## src/rtl/uart_mon_pkg.sv

```systemverilog
// Shared types and defaults for the UART receive monitor.
// Latency: n/a (types and constants only).
// Backpressure: n/a.
package uart_mon_pkg;

  localparam int DATA_W             = 8;
  localparam int CYCLES_PER_BIT_DEF = 217;  // 25 MHz / 115200 baud
  localparam int FIFO_DEPTH_DEF     = 16;

  typedef enum logic [1:0] {
    IDLE,
    START,
    DATA,
    STOP
  } uart_mon_state_t;

endpackage

```

## src/rtl/uart_mon_fifo.sv

```systemverilog
// First-word-fall-through byte FIFO with sticky overflow on a dropped push.
// Latency: a push is visible at head_data one cycle later; a pop frees the head on the same edge.
// Backpressure: push while full is accepted only with a simultaneous pop, otherwise dropped.
// Ports: clk/reset (sync, active high); push/push_data write side; pop read side;
//        head_data/empty/count status; overflow sticky drop flag.
module uart_mon_fifo
  import uart_mon_pkg::*;
#(
  parameter int DEPTH = FIFO_DEPTH_DEF,
  parameter int WIDTH = DATA_W
) (
  input  logic                     clk,
  input  logic                     reset,
  input  logic                     push,
  input  logic [WIDTH-1:0]         push_data,
  input  logic                     pop,
  output logic [WIDTH-1:0]         head_data,
  output logic                     empty,
  output logic [$clog2(DEPTH):0]   count,
  output logic                     overflow
);

  localparam int AW = $clog2(DEPTH);

  logic [WIDTH-1:0] mem [DEPTH];
  logic [AW-1:0]    wr_ptr;
  logic [AW-1:0]    rd_ptr;
  logic             full;
  logic             do_push;
  logic             do_pop;

  assign empty   = (count == '0);
  assign full    = (count == (AW+1)'(DEPTH));
  assign do_pop  = pop && !empty;
  // When full, the slot being popped is the one the write lands in, so a
  // simultaneous pop makes room.
  assign do_push = push && (!full || do_pop);

  // Head is forced to zero when empty so the output has a defined idle value.
  assign head_data = empty ? '0 : mem[rd_ptr];

  always_ff @(posedge clk) begin
    if (do_push) begin
      mem[wr_ptr] <= push_data;
    end
  end

  always_ff @(posedge clk) begin
    if (reset) begin
      wr_ptr   <= '0;
      rd_ptr   <= '0;
      count    <= '0;
      overflow <= 1'b0;
    end else begin
      if (do_push) wr_ptr <= wr_ptr + AW'(1);
      if (do_pop)  rd_ptr <= rd_ptr + AW'(1);
      if (do_push && !do_pop) begin
        count <= count + (AW+1)'(1);
      end else if (!do_push && do_pop) begin
        count <= count - (AW+1)'(1);
      end
      if (push && !do_push) begin
        overflow <= 1'b1;
      end
    end
  end

endmodule

```

## src/rtl/uart_rx_monitor.sv

```systemverilog
// 8N1 UART receiver: oversampled line -> bytes in a FWFT FIFO, with framing-error pulse.
// Latency: byte valid ~9.5 bit times + 3 cycles after the start edge on uart_rxd.
// Backpressure: rx_valid/rx_ready on the FIFO head; bytes arriving while full are dropped (sticky overflow).
// Ports: sys_clk, sys_reset (sync, active high); uart_rxd serial in (idle high);
//        rx_data/rx_valid/rx_ready byte stream; frame_err pulse; overflow sticky; fifo_count occupancy.
module uart_rx_monitor
  import uart_mon_pkg::*;
#(
  parameter int CYCLES_PER_BIT = CYCLES_PER_BIT_DEF,
  parameter int FIFO_DEPTH     = FIFO_DEPTH_DEF
) (
  input  logic                          sys_clk,
  input  logic                          sys_reset,
  input  logic                          uart_rxd,
  output logic [DATA_W-1:0]             rx_data,
  output logic                          rx_valid,
  input  logic                          rx_ready,
  output logic                          frame_err,
  output logic                          overflow,
  output logic [$clog2(FIFO_DEPTH):0]   fifo_count
);

  localparam int CW = $clog2(CYCLES_PER_BIT);
  localparam logic [CW-1:0] HALF_LAST = CW'(CYCLES_PER_BIT / 2 - 1);
  localparam logic [CW-1:0] BIT_LAST  = CW'(CYCLES_PER_BIT - 1);

  logic              rxd_m;
  logic              rxd_s;
  logic              rxd_q;
  uart_mon_state_t   state;
  logic [CW-1:0]     cnt;
  logic [2:0]        bit_idx;
  logic [DATA_W-1:0] shreg;
  logic              push;
  logic              fifo_empty;

  // Line synchronizer; resets to the idle level so reset never looks like a start edge.
  always_ff @(posedge sys_clk) begin
    if (sys_reset) begin
      rxd_m <= 1'b1;
      rxd_s <= 1'b1;
      rxd_q <= 1'b1;
    end else begin
      rxd_m <= uart_rxd;
      rxd_s <= rxd_m;
      rxd_q <= rxd_s;
    end
  end

  always_ff @(posedge sys_clk) begin
    if (sys_reset) begin
      state     <= IDLE;
      cnt       <= '0;
      bit_idx   <= '0;
      shreg     <= '0;
      frame_err <= 1'b0;
    end else begin
      frame_err <= 1'b0;
      case (state)
        IDLE: begin
          // Edge-triggered start: a line stuck low after a bad stop bit
          // must return high before another frame is accepted.
          if (rxd_q && !rxd_s) begin
            state <= START;
            cnt   <= '0;
          end
        end
        START: begin
          if (cnt == HALF_LAST) begin
            cnt     <= '0;
            bit_idx <= '0;
            state   <= rxd_s ? IDLE : DATA;  // high at mid-start means glitch
          end else begin
            cnt <= cnt + CW'(1);
          end
        end
        DATA: begin
          if (cnt == BIT_LAST) begin
            cnt     <= '0;
            shreg   <= {rxd_s, shreg[DATA_W-1:1]};  // LSB arrives first
            bit_idx <= bit_idx + 3'd1;
            if (bit_idx == 3'd7) state <= STOP;
          end else begin
            cnt <= cnt + CW'(1);
          end
        end
        STOP: begin
          // Leaving at mid-stop gives half a bit of slack before a
          // back-to-back start edge.
          if (cnt == BIT_LAST) begin
            cnt       <= '0;
            state     <= IDLE;
            frame_err <= !rxd_s;
          end else begin
            cnt <= cnt + CW'(1);
          end
        end
        default: state <= IDLE;
      endcase
    end
  end

  // Push on the stop-sample edge itself so the byte is valid the next cycle.
  assign push = (state == STOP) && (cnt == BIT_LAST) && rxd_s;

  uart_mon_fifo #(
    .DEPTH (FIFO_DEPTH),
    .WIDTH (DATA_W)
  ) u_fifo (
    .clk       (sys_clk),
    .reset     (sys_reset),
    .push      (push),
    .push_data (shreg),
    .pop       (rx_valid && rx_ready),
    .head_data (rx_data),
    .empty     (fifo_empty),
    .count     (fifo_count),
    .overflow  (overflow)
  );

  assign rx_valid = !fifo_empty;

endmodule
```

## config.mk

```make
export PLATFORM = asap7
export DESIGN_NAME = uart_rx_monitor
export DESIGN_NICKNAME = d
export VERILOG_FILES = /design/src/rtl/uart_mon_pkg.sv /design/src/rtl/uart_mon_fifo.sv /design/src/rtl/uart_rx_monitor.sv
export SDC_FILE = /design/constraint.sdc
export NUM_CORES = 1
export LEC_CHECK = 0
export BUFFER_PORTS_ARGS = -buffer_cell BUFx4_ASAP7_75t_R
export CAP_MARGIN = 20
export CORE_ASPECT_RATIO = 0.5
export CORE_MARGIN = 1.5
export CORE_UTILIZATION = 59
export CORNER = TC
export DETAILED_ROUTE_END_ITERATION = 12
export GPL_TIMING_DRIVEN = 1
export MAX_ROUTING_LAYER = M5
export PLACE_DENSITY = 0.79
export SYNTH_ARGS = -nofsm -noshare
export SYNTH_HDL_FRONTEND = slang
export SYNTH_HIERARCHICAL = 1
export SYNTH_MINIMUM_KEEP_SIZE = 0
export SYNTH_SLANG_ARGS = --single-unit
export TNS_END_PERCENT = 5
```

## constraint.sdc

```tcl
# times in ps, capacitances in fF
create_clock -name sys_clk -period 1144 [get_ports sys_clk]
set_input_delay 114.4 -clock sys_clk [delete_from_list [all_inputs] [get_ports sys_clk]]
set_output_delay 114.4 -clock sys_clk [all_outputs]
set_load 2 [all_outputs]
```

-- After elaboration in Yosys (flattened, before gate mapping)
Memories as Yosys holds them, arrays and structs flattened. A register that Yosys moved wholly into a read port is not among the register bits.
Index checks and enable logic that the tools add are counted.
- add/sub/neg operators: 6
- equality and inequality tests: 12
- multiplexer cells: 21
- bitwise gates (word level): 2
- reductions and logical operators: 24
- operator list (operator ; number):
    $mux 8 ; 4
    $pmux 8 s3 ; 1
    $mux 2 ; 6
    $mux 5 ; 2
    $ne 2x2->1 const B ; 5
    $logic_and 1x1->1 ; 9
    $add 4x1->4 const B ; 2
    $add 8x1->8 const B ; 1
    $eq 8x7->1 const B ; 1
    $eq 8x8->1 const B ; 1
    $mux 4 ; 2
    $pmux 2 s4 ; 1
    $mux 3 ; 2
    $pmux 3 s2 ; 1
    $add 5x1->5 const B ; 1
    $eq 5x5->1 const B ; 1
    $logic_not 1->1 ; 5
    $logic_not 5->1 ; 1
    $reduce_and 5->1 ; 1
    $sub 5x1->5 const B ; 1
    $eq 2x2->1 const B ; 2
    $reduce_bool 2->1 ; 2
    $add 3x1->3 const B ; 1
    $eq 3x3->1 const B ; 1
    9 further kinds ; 11
- bits in registers: 39
- bits in writable memories: 128
- word-level logic and storage cells: 78
- memories kept: 1
- memories (memory ; words ; bits a word ; rd ports ; clocked after Yosys merged registers in ; wr ports ; line ; RTL):
    u_fifo.mem ; 16 ; 8 ; 1 ; 1 ; 1 ; uart_mon_fifo.sv:25 ; logic [WIDTH-1:0] mem [DEPTH];

-- Depth between registers and ports, before layout
Gate-level depths: netlist of the first run.
- depth after elaboration: 10
- depth in mapped cells: 16
- gate-level depth less buffers: 14

-- Hierarchy
Netlist of the first run, hierarchy kept.
- modules (own cells, without submodules) (module ; instances ; cells each ; area each (um2)):
    uart_mon_fifo ; 1 ; 787 ; 100.485
    uart_rx_monitor ; 1 ; 153 ; 19.814

-- Worst setup path after synthesis of the first run
OpenSTA, ideal clock, no wires.
- kind: register -> register
- from: reg cnt[1]
- to: reg u_fifo.count[3]
- setup time: 17.2 ps
- data arrival time: 501.6 ps
- path slack: 625.2 ps
- stages on the path, launching flop included: 17
- period minus slack after synthesis: 518.8 ps
- cells stage by stage: DFFHQNx1 -> INVx1 -> OR4x1 -> BUFx2 -> OR5x1 -> INVx1 -> BUFx3 -> INVx1 -> AO21x1 -> BUFx3 -> NOR2x1 -> MAJx2 -> FAx1 -> OR4x1 -> OA31x2 -> XNOR2x2 -> AND2x2
- longest elaborated chain between the ends: 7
- elaborated cells between the ends (all ways): 9
- classes of those cells: eq/ne (1); mux (1); reduce/logical (7)
- RTL lines (element ; line ; RTL):
    start, declared ; uart_rx_monitor.sv:31 ; logic [CW-1:0] cnt;
    start signal, assigned ; uart_rx_monitor.sv:74 ; cnt <= cnt + CW'(1);
    start signal, assigned ; uart_rx_monitor.sv:84 ; cnt <= cnt + CW'(1);
    start signal, assigned ; uart_rx_monitor.sv:95 ; cnt <= cnt + CW'(1);
    $eq 8x8->1 (*) ; uart_rx_monitor.sv:104 ; assign push = (state == STOP) && (cnt == BIT_LAST) && rxd_s;
    $logic_and 1x1->1 (*) (2 in series) ; uart_rx_monitor.sv:104 ;
    via push ; uart_rx_monitor.sv:34 ; logic push;
    $logic_and 1x1->1 (*) ; uart_mon_fifo.sv:37 ; assign do_push = push && (!full || do_pop);
    $logic_not 1->1 ; uart_mon_fifo.sv:59 ; end else if (!do_push && do_pop) begin
    $logic_and 1x1->1 ; uart_mon_fifo.sv:59 ;
    $reduce_bool 2->1 (no line) ; n/a ;
    end signal, assigned ; uart_mon_fifo.sv:58 ; count <= count + (AW+1)'(1);
    end signal, assigned ; uart_mon_fifo.sv:60 ; count <= count - (AW+1)'(1);
    end, declared ; uart_mon_fifo.sv:19 ; output logic [$clog2(DEPTH):0] count,
Mark *: on every way through the listed nets, which the timed path passes. The rest lies on a longest branch.
A chain may end at the register's enable or synchronous reset.

==> run_results.csv, run 1 <==
group,metric,value,unit
outcome,status,"completed",
power,ir_drop,0.00112,V
layout,drive_gt1_share,27.0,%
power,leakage,0.128,µW
timing,finalSetupTns,0,ps
clock_tree,postCtsSetupRepairBufs,0,
clock_tree,clk_latency,86,ps
critical_path,slowest_delay,146,ps
yosys,synthTopCellsByArea,"DFFHQNx1 (41%), NAND2x1 (9.2%), OA211x2 (7.3%), AO21x1 (6.4%), NOR2x1 (5.8%)",
yosys,synthFlopType,"DFFHQNx1",
floorplan,io_pins,20,
clock_tree,cts_tree,"done",
layout,diodes,0,
yosys,syn-num-nets,945,
placement,place.gp.congestion,0.620,
clock_tree,numCtsBuffers,17,
critical_path,cpLargestDelayFamily,"flip-flops",
yosys,post-synth-top-area-cell,"DFFHQNx1",
critical_path,worstPathRequired,1030,ps
timing,rsz0062_at_grt,"false",
critical_path,crit_type,"reg -> out",
floorplan,rows,36,
layout,nets,913,
critical_path,cp_num_buf_inv,2,
timing,max_slew.worst_pin.slew,225,ps
min_path,hold_class,"reg -> reg",
detailed_routing,drt_first_iter_violations,249,
detailed_routing,dr_wl_m4,240,µm
floorplan,die_w,23.2,µm
yosys,ys_warn_count,33,
yosys,synth.distinct_cells,39,
layout,area_delta_synth_final,3.85,%
floorplan,die_area,304,µm²
clock_tree,cts_root_buf,"BUFx4",
layout,multi_input_area,59.1,µm²
timing,drv_slew,0,
job,drv_cap,0,
floorplan,coreArea,196,µm²
critical_path,crit_fanout,69,
yosys,avgSynthCellArea,0.128,µm²
critical_path,cp.depth,6,
placement,port_buffers,19,
clock_tree,ctsResizeCount,0,
yosys,synth-seq-cells,171,
layout,seqCellArea,49.9,µm²
timing,max_freq,1550,MHz
timing,setup_violations,0,
global_routing,overflow,0,
yosys,async_flop_share,0,%
layout,fill_cells,950,
floorplan,start_util,61.4,%
clock_tree,cts_hold_buf,0,
clock_tree,clk_pin_slew_worst_paths,18,ps
yosys,syn-instance-count,940,
placement,dpl.hpwl,1460,µm
clock_tree,clock_path_buffers,2,
global_routing,grt.total_usage,12.0,%
yosys,yosysTopAreaCellShare,41.4,%
detailed_routing,ant_nets,0,
clock_tree,cts.htree.levels,4,
detailed_routing,drt-total-wl,2260,µm
detailed_routing,route.m3.wl,1040,µm
timing,fin_crit,646,ps
critical_path,crit_arrival,531,ps
power,power,364,µW
global_routing,grt_max_degree,70,
yosys,synth_seq_area_share,41.4,%
timing,slew-limit-headroom,29.8,%
critical_path,ff2ff_path_depth,13,
power,power.density,2920,nW/µm²
detailed_routing,drt_pass1_iterations,4,
detailed_routing,vias,7981,
timing,skew,6.49,ps
detailed_routing,post-route-drc-count,0,
timing,holdWs,46.9,ps
global_routing,grt_pass1_vias,7059,
timing,period_share,56.4,%
global_routing,grt_pass1_wl,3580,µm
detailed_routing,vias_per_cell,8.04,
min_path,whs_path_depth,1,
floorplan,fp.dieH,13.1,µm
critical_path,slowest_stage,"DFFHQNx3",
timing,hold_viol,0,
clock_tree,cts.sinks,171,
detailed_routing,wl_per_cell,2.28,µm
critical_path,crit_chain,"BUFx3, NAND2x1, OA211x2, OA33x2, AND3x1, BUFx4",
critical_path,critPathLaunchType,"flop",
yosys,syn-cell-area,120,µm²
critical_path,cp-end-kind,"output pin",
detailed_routing,wl_m2,949,µm
final timing paths:
check	slack [ps]	startpoint	endpoint
worst max register to register	571	cnt[0]$_SDFFE_PP0P_	u_fifo/count[3]$_SDFFE_PP0P_
worst min register to register	47	rxd_m$_SDFF_PP1_	rxd_s$_SDFF_PP1_
worst min-delay path	47	rxd_m$_SDFF_PP1_	rxd_s$_SDFF_PP1_
worst max-delay path	498	flop	rx_data[2]
worst reg2reg max path, stage by stage, from the launching register on:
cell	delay, ps
DFFHQNx1	74
INVx1	25
OR4x1	70
OR5x1	57
INVx1	36
INVx1	44
AO21x1	52
NOR2x1	32
MAJx2	32
FAx1	21
OR4x1	41
OA31x2	28
XNOR2x2	28
AND2x2	19
where the power goes:
group / internal [µW] / switching, µW / total (µW) / leakage [µW]
registers: 177 / 0.353 / 177 / 0.0369
logic: 1.10 / 1.99 / 3.18 / 0.0811
clock network: 112 / 71.9 / 184 / 0.00976
logic make-up (layout without fill, tap and decap cells):
kind of cell / after synthesis / after routing / synth area share (%)
fa+ha+maj: 2 / 2 / 0.279
compound gates: 255 / 255 / 23.5
simple gates: 320 / 320 / 24.4
flops: 171 / 171 / 41.4
buf+inv: 185 / 166 / 9.40
xor+xnor: 7 / 7 / 0.933
state kept, by name (all words and copies together) (netlist names), 2 cells and up, named ones only:
register,cells
u_fifo/mem,128
cnt,8
shreg,8
u_fifo/count,5
u_fifo/rd_ptr,4
u_fifo/wr_ptr,4
bit_idx,3
state,2
cell usage in the layout, fill, tap and decap left out, types with 3 or more instances in the layout:
master	netlist	routed
XNOR2x2	5	5
OR3x1	12	12
INVx3	0	3
BUFx24	0	5
OR5x1	3	3
AND3x1	25	25
AND2x2	12	12
OA31x2	5	5
BUFx10	0	16
OA211x2	75	75
AND4x1	12	12
OAI21x1	5	5
NAND2x1	127	127
AO21x1	88	88
DFFHQNx1	171	170
AND4x2	4	4
OR2x2	9	9
AOI211x1	4	4
OA33x2	16	16
INVx1	111	111
OR4x1	26	26
BUFx4	0	20
AO31x2	5	5
AND5x1	4	4
OA21x2	53	53
NOR2x1	80	80
metrics by stage:
step	cells	setup slack (ps)	utilization [%]	instance area, µm²
global placement	961	597	60.4	118
global route	993	486	63.8	125
detailed placement	961	579	60.4	118
CTS	993	512	63.8	125
finish	993	498	63.8	125
floorplan	940	625	-	120
cells in the mapped netlist (2+ instances only):
master,n
AND2x2,12
AND3x1,25
AND4x1,12
AND4x2,4
AND5x1,4
AO21x1,88
AO31x2,5
AOI211x1,4
AOI21x1,2
BUFx2,51
BUFx3,9
BUFx6f,10
DFFHQNx1,171
INVx1,111
INVx2,2
NAND2x1,127
NAND2x2,2
NOR2x1,80
OA211x2,75
OA21x2,53
OA31x2,5
OA33x2,16
OAI21x1,5
OR2x2,9
OR3x1,12
OR4x1,26
OR5x1,3
XNOR2x2,5
XOR2x2,2
final cells by class:
type | count | area share, %
inverter | 113 | 3.98
sequential | 171 | 39.9
tap | 72 | 1.68
timing repair buffer | 21 | 1.69
clock buffer | 25 | 4.69
multi-input combinational | 584 | 47.3
clock inverter | 7 | 0.700
layer usage:
metal / GRT usage (%) / vias up / share of wire (%)
M1: - / 3119 / -
M2: 23.3 / 4311 / 42
M3: 17.6 / 512 / 46
M4: 2.15 / 39 / 11
M5: 1.61 / 0 / 1.3
M6: - / 0 / 0
M7: - / - / 0
(Power assumes the default switching activity.)
==> run 2: changes to the inputs <==
==> constraint.sdc (replaced) <==
# times in ps, capacitances in fF
create_clock -name sys_clk -period 640 [get_ports sys_clk]
set_input_delay 64 -clock sys_clk [delete_from_list [all_inputs] [get_ports sys_clk]]
set_output_delay 64 -clock sys_clk [all_outputs]
set_load 2 [all_outputs]
==> run_results.csv, run 2 (synthesis results as in run 1) <==
group,metric,value,unit
power,leakage,0.126,µW
placement,place_ws,76.2,ps
layout,regMostFlops,"u_fifo/mem",
clock_tree,clk_pin_slew_worst_paths,18,ps
min_path,hold_class,"in -> reg",
timing,fin_crit,572,ps
critical_path,critPathLaunchType,"flop",
clock_tree,cts_root_buf,"BUFx4",
global_routing,grt_pass1_wl,3580,µm
critical_path,cp-end-kind,"flop",
timing,rsz0062_at_grt,"false",
clock_tree,numCtsBuffers,17,
critical_path,slowest_stage,"DFFHQNx1",
job,drv_cap,0,
clock_tree,cts_hold_buf,0,
timing,drv_slew,0,
detailed_routing,vias,8006,
clock_tree,cts_tree,"done",
floorplan,io_pins,20,
layout,fill_cells,972,
detailed_routing,vias_per_cell,8.05,
outcome,status,"completed",
clock_tree,cts.sinks,171,
timing,finalSetupTns,0,ps
critical_path,crit_type,"reg -> reg",
floorplan,die_w,23.2,µm
global_routing,grt_pass1_vias,7115,
placement,place.gp.congestion,0.611,
clock_tree,postCtsSetupRepairBufs,0,
placement,placed_cell_area,118,µm²
critical_path,worstPathRequired,711,ps
layout,final_common_cell,"DFFHQNx1",
detailed_routing,wl_per_cell,2.26,µm
power,ir_drop,0.00184,V
critical_path,cpLargestDelayFamily,"simple AND/OR/NAND/NOR gates",
clock_tree,ctsResizeCount,0,
floorplan,fp.dieH,13.1,µm
critical_path,cp_num_buf_inv,3,
floorplan,coreArea,196,µm²
layout,nets,914,
layout,stdcell_area,124,µm²
layout,largestRegisters,"u_fifo/mem x128, cnt x8, shreg x8",
timing,skew,5.90,ps
global_routing,overflow,0,
layout,diodes,0,
clock_tree,cts.htree.levels,4,
clock_tree,clock_path_buffers,2,
critical_path,crit_fanout,13,
timing,max_freq,1750,MHz
detailed_routing,post-route-drc-count,0,
floorplan,start_util,61.4,%
detailed_routing,ant_nets,0,
layout,layout.cells.most_common_list,"DFFHQNx1 (170), NAND2x1 (127), INVx1 (111)",
placement,port_buffers,19,
timing,max_slew.worst_pin.slew,228,ps
clock_tree,clk_latency,85,ps
layout,seqCellArea,49.9,µm²
floorplan,rows,36,
detailed_routing,drt_pass1_iterations,5,
power,power.density,4920,nW/µm²
timing,setup_violations,0,
layout,drive_gt1_share,27.1,%
layout,final_core_util,63.4,%
timing,setup_ws,68.1,ps
detailed_routing,drt_first_iter_violations,212,
floorplan,die_area,304,µm²
critical_path,slowest_delay,74,ps
critical_path,crit_chain,"INVx1, OR4x1, OR5x1, INVx1, INVx1, AO21x1, NOR2x1, MAJx2, FAx1, OR4x1, OA31x2, XNOR2x2, AND2x2",
global_routing,grt_max_degree,67,
power,power,610,µW
global_routing,grt.total_usage,11.8,%
timing,period_share,89.4,%
timing,slew-limit-headroom,28.7,%
timing,hold_viol,0,
detailed_routing,drt-total-wl,2240,µm
critical_path,cp_common_cell,"INVx1",
placement,dpl.hpwl,1450,µm
layout,area_delta_synth_final,3.15,%
layout,multi_input_area,59.1,µm²
layout,largest_reg_flops,128,
critical_path,crit_arrival,643,ps
## run 2: worst paths after layout
kind | from | to | slack [ps] | cells after the start
min | sys_reset | state[1]$_SDFFE_PP0P_ | 3 | 2
max | cnt[0]$_SDFFE_PP0P_ | u_fifo/count[3]$_SDFFE_PP0P_ | 68 | 13
min reg2reg | rxd_m$_SDFF_PP1_ | rxd_s$_SDFF_PP1_ | 44 | 1
max reg2reg | cnt[0]$_SDFFE_PP0P_ | u_fifo/count[3]$_SDFFE_PP0P_ | 68 | 13
## run 2: area by class of cell
| class | instances | share of cell area (%) |
|---|---|---|
| Multi-Input combinational cell | 584 | 47.6 |
| Sequential cell | 171 | 40.2 |
| Inverter | 113 | 4.01 |
| Clock buffer | 22 | 3.58 |
| Timing Repair Buffer | 22 | 1.77 |
| Tap cell | 72 | 1.69 |
| Clock inverter | 10 | 1.09 |
## run 2: through the flow
stage	std cells	hold slack, ps
4_1_cts	994	1.89
5_1_grt	994	0.926
3_3_place_gp	962	46.2
6_report	994	2.97
2_1_floorplan	940	45.7
3_5_place_dp	962	48.1
## run 2: report_power, final
| group | switching [µW] | leakage (µW) | internal (µW) | total (µW) |
|---|---|---|---|---|
| clock network | 133 | 0.00811 | 154 | 288 |
| registers | 0.665 | 0.0369 | 316 | 317 |
| logic | 3.59 | 0.0813 | 1.97 | 5.64 |
| total | 138 | 0.126 | 472 | 610 |
## run 2: metal layers
layer | vias to the layer above | GRT usage (%) | routed length, µm
M6 | 0 | - | 0
M4 | 33 | 2.66 | 261
M3 | 546 | 17.5 | 1020
M7 | - | - | 0
M1 | 3121 | - | -
M5 | 0 | 1.06 | 21
M2 | 4306 | 22.9 | 936
==> run 3: changes to the inputs <==
--- a/config.mk
+++ b/config.mk
@@ -5,6 +5,7 @@
 export SDC_FILE = /design/constraint.sdc
 export NUM_CORES = 1
 export LEC_CHECK = 0
+export ABC_AREA = 1
 export BUFFER_PORTS_ARGS = -buffer_cell BUFx4_ASAP7_75t_R
 export CAP_MARGIN = 20
 export CORE_ASPECT_RATIO = 0.5
@@ -12,6 +13,7 @@
 export CORE_UTILIZATION = 59
 export CORNER = TC
 export DETAILED_ROUTE_END_ITERATION = 12
+export GPL_ROUTABILITY_DRIVEN = 0
 export GPL_TIMING_DRIVEN = 1
 export MAX_ROUTING_LAYER = M5
 export PLACE_DENSITY = 0.79
==> run_results.csv, run 3 <==
group,metric,value,unit
detailed_routing,route.m3.wl,1000,µm
global_routing,grt.total_usage,11.4,%
critical_path,worstPathRequired,711,ps
detailed_routing,dr_wl_m4,168,µm
power,p_sw_share,21.8,%
placement,place_ws,120,ps
layout,area_delta_synth_final,4.29,%
yosys,syn-cell-area,120,µm²
power,internal_power,506,µW
yosys,yosysTopAreaCellShare,41.4,%
timing,drv_slew,0,
clock_tree,numCtsBuffers,17,
detailed_routing,wl_per_cell,2.15,µm
timing,period_share,81.4,%
critical_path,cp-end-kind,"flop",
timing,setup_ws,119,ps
clock_tree,cts_root_buf,"BUFx4",
yosys,synth.distinct_cells,30,
global_routing,grt_pass1_vias,6987,
power,power,647,µW
critical_path,reg2reg_slack,119,ps
clock_tree,cts.htree.levels,4,
yosys,synthFlopType,"DFFHQNx1",
clock_tree,cts.sinks,171,
detailed_routing,vias,7560,
detailed_routing,drt_pass1_iterations,4,
clock_tree,clk_pin_slew_worst_paths,18,ps
layout,regMostFlops,"u_fifo/mem",
detailed_routing,drt_first_iter_violations,140,
timing,finalSetupTns,0,ps
timing,max_slew.worst_pin.slew,265,ps
min_path,hold_class,"in -> reg",
yosys,ys_warn_count,33,
clock_tree,clock_path_buffers,2,
detailed_routing,ant_nets,0,
yosys,async_flop_share,0,%
timing,fin_crit,521,ps
clock_tree,ctsResizeCount,0,
yosys,synthTopCellsByArea,"DFFHQNx1 (41%), AO21x1 (16%), NAND2x1 (9.4%), OA21x2 (9.0%), NOR2x1 (5.2%)",
placement,dpl.hpwl,1360,µm
timing,max_freq,1920,MHz
floorplan,io_pins,20,
yosys,avgSynthCellArea,0.131,µm²
yosys,syn-instance-count,921,
timing,skew,6.20,ps
yosys,syn-num-nets,926,
floorplan,rows,36,
critical_path,crit_arrival,592,ps
detailed_routing,vias_per_cell,7.64,
layout,diodes,0,
outcome,status,"completed",
critical_path,crit_fanout,10,
yosys,synthTopCellsByCount,"AO21x1 (214), DFFHQNx1 (171), NAND2x1 (130)",
layout,layout.cells.most_common_list,"AO21x1 (214), DFFHQNx1 (170), NAND2x1 (130)",
detailed_routing,wl_m2,933,µm
detailed_routing,drt-total-wl,2130,µm
layout,nets,910,
floorplan,fp.dieH,13.1,µm
global_routing,grt_pass1_wl,3450,µm
floorplan,die_area,304,µm²
power,leakage,0.134,µW
placement,port_buffers,19,
timing,rsz0062_at_grt,"false",
clock_tree,postCtsSetupRepairBufs,0,
layout,largestRegisters,"u_fifo/mem x128, cnt x8, shreg x8",
layout,drive_gt1_share,23.2,%
floorplan,die_w,23.2,µm
layout,final_common_cell,"AO21x1",
timing,setup_violations,0,
clock_tree,cts_hold_buf,0,
yosys,post-synth-top-area-cell,"DFFHQNx1",
yosys,synth_seq_area_share,41.4,%
power,p_comb_share,2.4,%
floorplan,start_util,61.5,%
global_routing,grt_max_degree,65,
power,power.density,5150,nW/µm²
timing,hold_viol,0,
critical_path,crit_type,"reg -> reg",
power,clkPwrFrac,48.2,%
power,p_switching,141,µW
clock_tree,cts_tree,"done",
power,ir_drop,0.00224,V
job,drv_cap,0,
timing,slew-limit-headroom,17.0,%
floorplan,coreArea,196,µm²
layout,fin_cells,989,
critical_path,critPathLaunchType,"flop",
layout,largest_reg_flops,128,
global_routing,overflow,0,
placement,dp_cells,958,
clock_tree,clk_latency,86,ps
yosys,synth-seq-cells,171,
yosys,synth_most_common_cell,"AO21x1",
power,p_seq_share,49.4,%
detailed_routing,post-route-drc-count,0,
## run 3: per-stage QoR
| stage | util, % | hold WS, ps | instance area (µm²) |
|---|---|---|---|
| after floorplan | - | 45.7 | 120 |
| after global placement | 60.9 | 46.2 | 119 |
| after detailed placement | 60.9 | 46.8 | 119 |
| after CTS | 64.1 | 6.89 | 126 |
| after global routing | 64.1 | 4.10 | 126 |
| final | 64.1 | 9.16 | 126 |
## run 3: final cells by class
cell class                 count  area, µm²
fill                        1001       70.3
multi-input combinational    643       62.7
sequential                   171       49.9
clock buffer                  24       5.37
timing repair buffer          23       2.29
inverter                      49       2.29
tap                           72       2.10
clock inverter                 7      0.933
## run 3: layer usage
metal  part of all wire (%)  vias up  GRT usage (%)
M1                        -     3040              -
M2                       44     4169           21.9
M3                       47      316           17.0
M4                      7.9       35           2.10
M5                      1.2        0           1.57
M6                        0        0              -
M7                        0        -              -
## run 3: cell families (layout without fill, tap and decap cells)
family	count (synthesis)	in the layout	share of synthesized area, %
AOI/OAI and AO/OA	364	364	29.2
buffers and inverters	107	103	6.51
adders and majority gates	1	1	0.170
xor gates and xnor gates	5	5	0.666
DFF	171	171	41.4
and+or+nand+nor	273	273	22.0
## run 3: worst paths after layout
path / from / to / cells past startpoint
min reg2reg: rxd_m$_SDFF_PP1_ / rxd_s$_SDFF_PP1_ / 1
min: uart_rxd / rxd_m$_SDFF_PP1_ / 2
max: cnt[3]$_SDFFE_PP0P_ / u_fifo/count[3]$_SDFFE_PP0P_ / 17
max reg2reg: cnt[3]$_SDFFE_PP0P_ / u_fifo/count[3]$_SDFFE_PP0P_ / 17
## run 3: power by group through the flow
stage          Clock, µW  Sequential [µW]  Combinational (µW)
3_3_place_gp           0              331                15.5
2_1_floorplan          0              330                14.0
5_1_grt              322              319                16.2
3_5_place_dp           0              331                15.6
4_1_cts              313              320                15.6
6_report             312              320                15.4
## run 3: worst max-delay path: stages (launching register included)
cell and delay [ps]:
DFFHQNx1 74, INVx1 21, NAND2x1 17, NOR2x1 25, NAND2x1 20, NOR2x1 21, AND3x1 38, INVx1 22
AOI21x1 52, AOI21x1 35, AOI21x1 35, FAx1 27, XNOR2x2 32, INVx1 9, AND3x1 24, AO21x1 16
AO21x1 15, AND2x2 19
